## config.mk

```make
export PLATFORM = asap7
export DESIGN_NAME = jtdsp16_sio_sched
export DESIGN_NICKNAME = d
export VERILOG_FILES = /design/src/rtl/jtdsp16_sio_sched.sv
export SDC_FILE = /design/constraint.sdc
export NUM_CORES = 1
export LEC_CHECK = 0
export ABC_AREA = 1
export BUFFER_PORTS_ARGS = -buffer_cell BUFx2_ASAP7_75t_R
export CORE_MARGIN = 2.5
export CORE_UTILIZATION = 60
export CORNER = BC
export DETAILED_ROUTE_END_ITERATION = 12
export PLACE_DENSITY = 0.87
export RECOVER_POWER = 50
export SLEW_MARGIN = 20
export SYNTH_ARGS = -nofsm -noshare
export SYNTH_HDL_FRONTEND = slang
export SYNTH_SLANG_ARGS = --single-unit
```

## constraint.sdc

```tcl
# times in ps, capacitances in fF
create_clock -name clk -period 428 [get_ports clk]
set_clock_uncertainty 10 [all_clocks]
set_input_delay 85.6 -clock clk [delete_from_list [all_inputs] [get_ports clk]]
set_output_delay 85.6 -clock clk [all_outputs]
set_load 1 [all_outputs]
```

## src/rtl/jtdsp16_sio_sched.sv

```systemverilog
// Serial-output scheduler for the JTDSP16 SIO: writes SIOC once after reset, then
// round-robins two sample requesters onto the shifter through SRTA/SDX command writes.
module jtdsp16_sio_sched #(
  parameter logic [15:0] SIOC_VAL  = 16'h02E8,
  parameter int          WBUSY_MAX = 4
) (
  input  logic        rst,
  input  logic        clk,
  input  logic        cen,
  input  logic        req0,
  input  logic [15:0] data0,
  input  logic [7:0]  addr0,
  output logic        ack0,
  input  logic        req1,
  input  logic [15:0] data1,
  input  logic [7:0]  addr1,
  output logic        ack1,
  input  logic        obe,
  output logic [15:0] long_imm,
  output logic        sio_imm_load,
  output logic [2:0]  r_field,
  output logic        busy,
  output logic        last_ch,
  output logic        err
);

  localparam int CW = (WBUSY_MAX > 1) ? $clog2(WBUSY_MAX) : 1;

  localparam logic [2:0] RF_SIOC = 3'b000;
  localparam logic [2:0] RF_SRTA = 3'b001;
  localparam logic [2:0] RF_SDX  = 3'b010;

  // CFG: SIOC write, IDLE: arbitrate, SRTA/SDX: command writes,
  // WBUSY: wait for obe to fall, WEMPTY: wait for the shifter to drain
  typedef enum logic [2:0] {
    CFG, IDLE, SRTA, SDX, WBUSY, WEMPTY
  } state_t;

  state_t      st_q;
  logic        ack0_q, ack1_q, ld_q, busy_q, last_ch_q, err_q;
  logic [15:0] imm_q, data_q;
  logic [2:0]  rf_q;
  logic [7:0]  addr_q, tag_q;
  logic        tag_v_q;
  logic [CW-1:0] cnt_q;

  logic        last_ch_d;
  logic [15:0] data_d;
  logic [7:0]  addr_d;

  // Grant: a lone requester wins, two requesters strictly alternate.
  always_comb begin
    last_ch_d = req1;
    if (req0 && req1) last_ch_d = ~last_ch_q;
    data_d = last_ch_d ? data1 : data0;
    addr_d = last_ch_d ? addr1 : addr0;
  end

  always_ff @(posedge clk or posedge rst) begin
    if (rst) begin
      st_q      <= CFG;
      ack0_q    <= 1'b0;
      ack1_q    <= 1'b0;
      ld_q      <= 1'b0;
      imm_q     <= 16'h0000;
      rf_q      <= RF_SIOC;
      busy_q    <= 1'b0;
      last_ch_q <= 1'b1;
      err_q     <= 1'b0;
      data_q    <= 16'h0000;
      addr_q    <= 8'h00;
      tag_q     <= 8'h00;
      tag_v_q   <= 1'b0;
      cnt_q     <= '0;
    end else if (cen) begin
      ack0_q <= 1'b0;
      ack1_q <= 1'b0;
      ld_q   <= 1'b0;
      case (st_q)
        CFG: begin
          imm_q <= SIOC_VAL;
          rf_q  <= RF_SIOC;
          ld_q  <= 1'b1;
          st_q  <= IDLE;
        end
        IDLE: begin
          if (req0 || req1) begin
            ack0_q    <= ~last_ch_d;
            ack1_q    <= last_ch_d;
            last_ch_q <= last_ch_d;
            busy_q    <= 1'b1;
            data_q    <= data_d;
            addr_q    <= addr_d;
            st_q      <= (tag_v_q && (tag_q == addr_d)) ? SDX : SRTA;
          end
        end
        SRTA: begin
          imm_q   <= {8'h00, addr_q};
          rf_q    <= RF_SRTA;
          ld_q    <= 1'b1;
          tag_q   <= addr_q;
          tag_v_q <= 1'b1;
          st_q    <= SDX;
        end
        SDX: begin
          imm_q <= data_q;
          rf_q  <= RF_SDX;
          ld_q  <= 1'b1;
          cnt_q <= CW'(WBUSY_MAX - 1);
          st_q  <= WBUSY;
        end
        WBUSY: begin
          if (!obe) begin
            st_q <= WEMPTY;
          end else if (cnt_q == '0) begin
            err_q  <= 1'b1;
            busy_q <= 1'b0;
            st_q   <= IDLE;
          end else begin
            cnt_q <= cnt_q - CW'(1);
          end
        end
        WEMPTY: begin
          if (obe) begin
            busy_q <= 1'b0;
            st_q   <= IDLE;
          end
        end
        default: st_q <= CFG;
      endcase
    end
  end

  assign ack0         = ack0_q;
  assign ack1         = ack1_q;
  assign long_imm     = imm_q;
  assign sio_imm_load = ld_q;
  assign r_field      = rf_q;
  assign busy         = busy_q;
  assign last_ch      = last_ch_q;
  assign err          = err_q;

endmodule

```

==> run summary, run 1 <==
number of fillers in the final layout - 444
nature of the critical path startpoint - register
post-route DRC violation count - 0
CP required - 448 ps
Gate Count Post-Synth - 371
Max-slew headroom - 34.59%
post-CTS setup buffers - 0
cts repair resizes - 0
wire length per cell - 1.851 um
worst r2r dst - st_q[0]
number of buffers inserted during clock tree synthesis - 9
Hold-fix buffers, CTS - 0
post-synthesis average cell area - 0.1369 um2
Hold Startpoint - long_imm[6]
part of the Yosys area used for sequential elements - 46.27%
Clock Tree Root - BUFx2
category of the worst setup path capture point - register
max capacitance violation total - 0
Arr. time, crit path - 298 ps
sink of the worst hold path - long_imm[6]
routed length on M3 - 470 um
share of cells above drive strength 1 - 26.27%
run status - complete, no violations
library cells used by synthesis - 33
flip-flop and latch count after synthesis - 62
clock transition at the registers of the reported paths - 22 ps
count of input and output buffers - 77
summed instance area of the synthesized netlist - 50.80 um2
sinks on the clock net - 62
achievable clock frequency - 3.598 GHz
cells on worst reg2reg path - 7
largest net degree at the start of global routing - 47
type of the tightest min-delay check - reg2reg
per-cell via count in the routed design - 6.286
clock tree from TritonCTS - done
total via count in the routed design - 3621
final-stage net count - 559
share of synthesized flip-flops with an asynchronous set or reset - 100.0%
total M4 wirelength after detailed routing - 152 um
Power Total - 1094 uW
antenna-violating nets left - 0
clock buffer depth - 2
M2 wire length - 331 um
most frequent cell after synthesis - DFFASRHQNx1
hold path depth - 1
count of final setup violators - 0
area of the core - 81.31 um2
layout overhead on the synthesized area - 20.89%
category of the critical setup timing path - reg2reg
Yosys warning total - 1
Slew @ Worst Pin - 209.3 ps
starting DRC count in detailed routing - 130
routing usage on M4 - 2.863%
H-Tree Level Count - 3
die span in x - 14.20 um
placed wire-length estimate - 856.3 um
most numerous cell types in the synthesized netlist - 62 x DFFASRHQNx1, 57 x INVx1, 54 x AO21x1
Pins Over Slew Limit - 0
cell type contributing the most total cell area after synthesis - DFFASRHQNx1
worst-path maximum fanout - 31
Power per Cell Area - 17820 mW/mm2
first-pass GRT wire length - 1655 um
residual overflow from global routing - 0
Period minus WS final - 277.9 ps
worst-case vdd ir drop - 0.005031 V
Total Wirelength - 1066 um
GRT M2 Usage - 13.29%
DRT Pass-1 Iters - 4
antenna diode instance count - 0
total negative setup slack - 0 ps
clock insertion delay at the later pin of the skew report - 46 ps
via count of the first global-routing pass - 3375
Placement Rows - 33
Main synth FF type - DFFASRHQNx1
GP Congestion - 0.5919
aggregate global-route resource usage - 6.506%
startpoint of the worst-slack reg-to-reg timing path - last_ch
die area - 201.7 um2
share of the synthesized area in the top cell type - 46.27%
Most Used Layer, Global Route - M2
vertical die dimension - 14.20 um
Initial Utilization - 62.47%
register-to-register setup slack - 150 ps
setup repair after global routing missed its margin - no
final worst path period share - 64.93%
ports placed on the boundary - 79
cell types occupying the most area after synthesis - DFFASRHQNx1 46%, AO21x1 9.3%, NOR2x1 8.3%
static leakage power - 0.02810 uW
Final Core Density - 75.52%
Final Hold Viols - 0
GR M3 Demand/Resource - 12.17%
-- cell type report --
type	count	area [um2]	area share (%)
Clock buffer	15	1.677	2.730
Tie cell	63	2.756	4.487
Multi-Input combinational cell	227	22.61	36.82
Timing Repair Buffer	79	5.919	9.639
Clock inverter	1	0.08748	0.1425
Inverter	63	2.931	4.772
Sequential cell	62	23.50	38.27
Tap cell	66	1.925	3.134
-- metrics by stage --
stage,hold WS (ps),cell area (um2),std cells,setup WS [ps]
final,28.25,61.41,576,150.1
after global routing,29.42,61.41,576,142.3
after CTS,28.54,61.45,576,152.6
after detailed placement,28.40,59.69,560,117.7
after global placement,28.09,59.46,559,122.5
after floorplan,26.90,53.46,432,168.4
-- state kept, by name (all words and copies together) (netlist names) --
register,flops
data_q,16
long_imm,16
addr_q,8
tag_q,8
st_q,3
cnt_q,2
r_field,2
ack0,1
ack1,1
busy,1
err,1
last_ch,1
sio_imm_load,1
tag_v_q,1
-- cells by family (layout without fill, tap and decap cells) --
kind of cell,count (synthesis),after routing,share of synthesized area (%)
simple gates,114,114,20.95
compound gates,112,112,23.25
buf+inv,80,158,9.041
flops,62,62,46.27
other cells,2,63,0.1722
xor+xnor,1,1,0.3157
-- layout by cell type, fill, tap and decap left out, types with 2 or more instances in the layout --
cell type and instances:
OAI22x1 5, INVx1 58, AO22x1 8, AND3x1 8, NOR2x2 2, NOR2x1 48, NAND3x1 3, NAND2x1 29
AND2x2 18, BUFx2 89, BUFx12 4, TIEHIx1 62, AO221x1 4, DFFASRHQNx1 62, NAND2x2 2, OA21x2 8
AOI21x1 16, INVx2 3, AO21x1 54, OAI21x1 14
-- where the power goes --
part | switching [uW] | total, uW | internal (uW)
Combinational | 251 | 474 | 224
Sequential | 92.4 | 449 | 357
Clock | 78.3 | 171 | 92.5
-- critical path, stage by stage (launching register included) --
cell and delay (ps):
DFFASRHQNx1 63, OAI21x1 91, NAND2x1 31, NAND3x1 24, NAND3x1 10, NOR2x1 11, NAND3x1 9, AOI21x1 9
-- how the worst max path moves through the flow --
stage             from  endpoint  slack (ps)  depth (start not counted)
4_1_cts        last_ch   st_q[0]         153                          7
2_1_floorplan      rst   last_ch         168                          1
5_1_grt        last_ch   st_q[0]         142                          7
3_5_place_dp      req0   st_q[0]         118                          9
6_report       last_ch   st_q[0]         150                          7
3_3_place_gp      req0   st_q[0]         122                          9
-- per-layer routing --
layer  part of all wire (%)  vias up
M1                        -     1392
M2                       31     1851
M3                       44      302
M4                       14       70
M5                      9.8        6
M6                     0.56        0
M7                        0        -
(Power assumes the default switching activity.)
==> inputs of run 2 (changes only) <==
--- a/config.mk
+++ b/config.mk
@@ -8,10 +8,10 @@
 export ABC_AREA = 1
 export BUFFER_PORTS_ARGS = -buffer_cell BUFx2_ASAP7_75t_R
 export CORE_MARGIN = 2.5
-export CORE_UTILIZATION = 60
+export CORE_UTILIZATION = 56
 export CORNER = BC
 export DETAILED_ROUTE_END_ITERATION = 12
-export PLACE_DENSITY = 0.87
+export PLACE_DENSITY = 0.82
 export RECOVER_POWER = 50
 export SLEW_MARGIN = 20
 export SYNTH_ARGS = -nofsm -noshare
==> constraint.sdc (replaced) <==
# times in ps, capacitances in fF
create_clock -name clk -period 280 [get_ports clk]
set_clock_uncertainty 10 [all_clocks]
set_input_delay 56 -clock clk [delete_from_list [all_inputs] [get_ports clk]]
set_output_delay 56 -clock clk [all_outputs]
set_load 1 [all_outputs]
==> run summary, run 2 (synthesis gave the netlist of run 1 again) <==
run status - complete, no violations
post-route DRC violation count - 0
clock transition at the registers of the reported paths - 23 ps
worst-case vdd ir drop - 0.007304 V
final non-filler cell total - 583
number of fillers in the final layout - 492
CP required - 301 ps
total via count in the routed design - 3589
Period minus WS final - 236.3 ps
achievable clock frequency - 4.232 GHz
Initial Utilization - 58.55%
count of final setup violators - 0
Hold-fix buffers, CTS - 0
layout overhead on the synthesized area - 21.47%
routing usage on M4 - 2.998%
aggregate global-route resource usage - 6.224%
die span in x - 14.52 um
Pins Over Slew Limit - 0
static leakage power - 0.02829 uW
clock insertion delay at the later pin of the skew report - 46 ps
setup repair after global routing missed its margin - no
Final Core Density - 71.13%
GR M3 Demand/Resource - 11.80%
category of the critical setup timing path - reg2reg
sinks on the clock net - 62
clock buffer depth - 2
vertical die dimension - 14.52 um
share of cells above drive strength 1 - 26.80%
Power Total - 1650 uW
final-stage net count - 565
longest individual stage delay on the worst path - 67 ps
ports placed on the boundary - 79
die area - 210.9 um2
commonest non-fill, non-tap cell in the layout - BUFx2
Slew @ Worst Pin - 209.4 ps
H-Tree Level Count - 3
max capacitance violation total - 0
Total Wirelength - 1072 um
Placement Rows - 34
count of buffer and inverter cells on the critical path - 2
Top Family by Delay on Critical Path - simple AND/OR/NAND/NOR gates
Clock Tree Root - BUFx2
wire length per cell - 1.839 um
largest net degree at the start of global routing - 33
area of the core - 86.75 um2
crit path max-delay cell type - DFFASRHQNx1
number of stages on the worst setup path - 7
post-place setup slack - 42.39 ps
count of input and output buffers - 77
sink of the worst hold path - data_q[11]
Arr. time, crit path - 257 ps
type of the tightest min-delay check - in2reg
Most Used Layer, Global Route - M2
number of buffers inserted during clock tree synthesis - 9
register-to-register setup slack - 44 ps
worst r2r dst - addr_q[1]
category of the worst setup path capture point - register
GRT M2 Usage - 12.59%
nature of the critical path startpoint - register
via count of the first global-routing pass - 3448
clock tree from TritonCTS - done
Final Hold Viols - 0
hold path depth - 3
GP Congestion - 0.5693
Hold Startpoint - data1[11]
Max-slew headroom - 34.55%
total negative setup slack - 0 ps
cells on worst reg2reg path - 7
starting DRC count in detailed routing - 107
antenna-violating nets left - 0
post-CTS setup buffers - 0
fin worst setup slack - 43.70 ps
per-cell via count in the routed design - 6.156
Power per Cell Area - 26750 mW/mm2
final worst path period share - 84.39%
commonest cells after routing, fill and taps aside - 89 x BUFx2, 62 x DFFASRHQNx1, 62 x TIEHIx1, 59 x INVx1, 54 x AO21x1
residual overflow from global routing - 0
DRT Pass-1 Iters - 3
worst-path maximum fanout - 15
placed cell count - 568
first-pass GRT wire length - 1716 um
startpoint of the worst-slack reg-to-reg timing path - st_q[0]
cts repair resizes - 0
series of cell instances along the critical path - INVx1 -> AND3x4 -> NAND2x2 -> NOR2x2 -> BUFx3 -> AND3x1 -> AOI21x1
placed wire-length estimate - 873.9 um
antenna diode instance count - 0
[run 2: cell types whose count changed in the layout (fill, tap and decap cells not counted)]
cell    delta
BUFx3      +4
INVx2      -1
BUFx12     -2
INVx3      +1
BUFx6f     +2
INVx1      +1
[run 2: worst max path at each step]
stage                 start        end
floorplan               rst    last_ch
global placement       req1    st_q[0]
detailed placement     req1    st_q[0]
CTS                 last_ch    st_q[0]
global route        st_q[0]  addr_q[1]
finish              st_q[0]  addr_q[1]
[run 2: area by class of cell]
cell class              count  area [um2]  share of cell area [%]
inverters                  63       2.916                   4.726
clock inverters             2      0.1604                  0.2599
flip-flops and latches     62       23.50                   38.09
well taps                  68       1.983                   3.214
clock buffers              13       1.371                   2.221
repair buffers             85       6.401                   10.37
multi-input cells         227       22.61                   36.65
tie cells                  63       2.756                   4.466
[run 2: metrics by stage]
stage               hold WS (ps)  instance area (um2)
floorplan                  26.90                53.46
global placement           28.08                60.24
detailed placement         28.46                60.24
CTS                        19.36                61.78
global route               20.23                61.70
finish                     23.24                61.70
[run 2: worst reg2reg max path, stage delays in order, from the launching register on]
cell and delay, ps:
DFFASRHQNx1 67, INVx1 24, AND3x4 27, NAND2x2 12, NOR2x2 25, BUFx3 33
AND3x1 17, AOI21x1 9
[run 2: where the power goes]
part           switching, uW  internal (uW)  total (uW)
registers                140            545         685
logic                    386            344         730
clock network            120            115         235
[run 2: routing by layer]
layer,wire length (um),part of all wire (%)
M5,83,7.7
M4,133,12
M3,500,47
M6,0,0
M7,0,0
M2,355,33
==> inputs of run 3 (changes only) <==
--- a/config.mk
+++ b/config.mk
@@ -8,10 +8,10 @@
 export ABC_AREA = 1
 export BUFFER_PORTS_ARGS = -buffer_cell BUFx2_ASAP7_75t_R
 export CORE_MARGIN = 2.5
-export CORE_UTILIZATION = 56
+export CORE_UTILIZATION = 51
 export CORNER = BC
 export DETAILED_ROUTE_END_ITERATION = 12
-export PLACE_DENSITY = 0.82
+export PLACE_DENSITY = 0.79
 export RECOVER_POWER = 50
 export SLEW_MARGIN = 20
 export SYNTH_ARGS = -nofsm -noshare
==> constraint.sdc (replaced) <==
# times in ps, capacitances in fF
create_clock -name clk -period 200 [get_ports clk]
set_clock_uncertainty 10 [all_clocks]
set_input_delay 40 -clock clk [delete_from_list [all_inputs] [get_ports clk]]
set_output_delay 40 -clock clk [all_outputs]
set_load 1 [all_outputs]
==> run summary, run 3 (synthesis gave the netlist of run 1 again) <==
run status - complete, no violations
category of the critical setup timing path - reg2reg
Period minus WS final - 196.6 ps
H-Tree Level Count - 3
longest individual stage delay on the worst path - 55 ps
share of cells above drive strength 1 - 30.60%
Arr. time, crit path - 217 ps
die area - 224.4 um2
first-pass GRT wire length - 1739 um
area of the core - 96.58 um2
clock insertion delay at the later pin of the skew report - 45 ps
Power per Cell Area - 37730 mW/mm2
via count of the first global-routing pass - 3518
wire length per cell - 1.804 um
hold path depth - 3
worst-path maximum fanout - 10
fin worst setup slack - 3.388 ps
count of final setup violators - 0
Placement Rows - 36
final worst path period share - 98.31%
max capacitance violation total - 0
worst-case vdd ir drop - 0.01192 V
type of the tightest min-delay check - in2reg
sinks on the clock net - 62
aggregate global-route resource usage - 5.984%
antenna diode instance count - 0
register-to-register setup slack - 3 ps
category of the worst setup path capture point - register
crit path max-delay cell type - DFFASRHQNx1
starting DRC count in detailed routing - 89
DRT Pass-1 Iters - 4
cells on worst reg2reg path - 7
per-cell via count in the routed design - 6.058
total via count in the routed design - 3683
placed wire-length estimate - 906.8 um
vertical die dimension - 14.98 um
post-route DRC violation count - 0
Slew @ Worst Pin - 94.47 ps
Hold Startpoint - data1[15]
final non-filler cell total - 608
startpoint of the worst-slack reg-to-reg timing path - st_q[1]
Initial Utilization - 52.60%
Pins Over Slew Limit - 0
clock transition at the registers of the reported paths - 23 ps
static leakage power - 0.03048 uW
residual overflow from global routing - 0
largest net degree at the start of global routing - 28
achievable clock frequency - 5.086 GHz
series of cell instances along the critical path - INVx2 -> BUFx3 -> OA21x2 -> AND2x2 -> INVx1 -> BUFx6f -> AO22x1
footprint of the flip-flops and latches - 23.50 um2
Total Wirelength - 1097 um
clock tree from TritonCTS - done
area of combinational cells with multiple inputs - 22.89 um2
ports placed on the boundary - 79
sink of the worst hold path - data_q[15]
Max-slew headroom - 70.48%
Final Core Density - 66.47%
number of fillers in the final layout - 525
commonest cells after routing, fill and taps aside - 90 x BUFx2, 62 x DFFASRHQNx1, 62 x TIEHIx1, 57 x INVx1, 54 x AO21x1
die span in x - 14.98 um
Clock Tree Root - BUFx2
clock buffer depth - 2
placed cell count - 588
nature of the critical path startpoint - register
number of buffers inserted during clock tree synthesis - 9
final-stage net count - 585
CP required - 221 ps
layout overhead on the synthesized area - 26.38%
commonest non-fill, non-tap cell in the layout - BUFx2
Final Hold Viols - 0
antenna-violating nets left - 0
worst r2r dst - long_imm[15]
GP Congestion - 0.5671
post-place setup slack - -0.3658 ps
setup repair after global routing missed its margin - yes
count of input and output buffers - 77
[run 3: changes by cell type in the layout (fill, tap and decap cells not counted), sizes merged]
cell  change
BUF      +21
[run 3: timing repair]
item                                    CTS  global route
pin swaps                                 0             3
endpoints found under the setup margin    8             2
gates resized for setup                   0             5
endpoints found under the hold margin    12             0
setup buffers                             2             1
hold buffers                              1             0
[run 3: metrics by stage]
stage | hold WS, ps | TNS, ps | total power, uW | cell area (um2)
final | 7.918 | 0 | 2422 | 64.20
after global routing | 4.368 | -3.138 | 2516 | 64.20
after CTS | 3.240 | 0 | 2416 | 63.82
after detailed placement | 28.47 | -0.3658 | 2064 | 61.88
after global placement | 28.02 | 0 | 2048 | 61.88
after floorplan | 26.90 | 0 | 1805 | 53.48
[run 3: worst max-delay path by stage]
stage                     cells after the start            to     from  slack (ps)
after floorplan                               9       st_q[0]  last_ch           3
after global placement                        8       st_q[0]  last_ch           3
after detailed placement                      8       st_q[0]  last_ch        -0.4
after CTS                                     9       st_q[0]  st_q[1]           3
after global routing                          9       st_q[0]  st_q[1]          -3
final                                         7  long_imm[15]  st_q[1]           3
[run 3: layout make-up]
| cell class | count | area share [%] |
|---|---|---|
| clock buffer | 14 | 2.317 |
| clock inverter | 2 | 0.2271 |
| inverter | 63 | 4.588 |
| multi-input combinational | 227 | 35.66 |
| sequential | 62 | 36.61 |
| tap | 72 | 3.270 |
| tie | 63 | 4.293 |
| timing repair buffer | 105 | 13.04 |
[run 3: power breakdown]
group	total (uW)	leakage, uW	switching (uW)	internal (uW)
registers	941	0.00709	178	763
logic	1140	0.0222	585	554
clock network	342	0.00122	170	172
[run 3: critical path: cells and delay by family, from the launching register on]
family	cells	cell delay [ps]
buffers and inverters	4	64
DFF	1	55
AOI/OAI and AO/OA	2	35
and+or+nand+nor	1	16
[run 3: layer usage]
metal | wire, um | GRT usage [%]
M7 | 0 | 0
M6 | 0 | 0
M5 | 101 | 3.724
M4 | 114 | 2.687
M3 | 522 | 11.38
M2 | 359 | 11.68
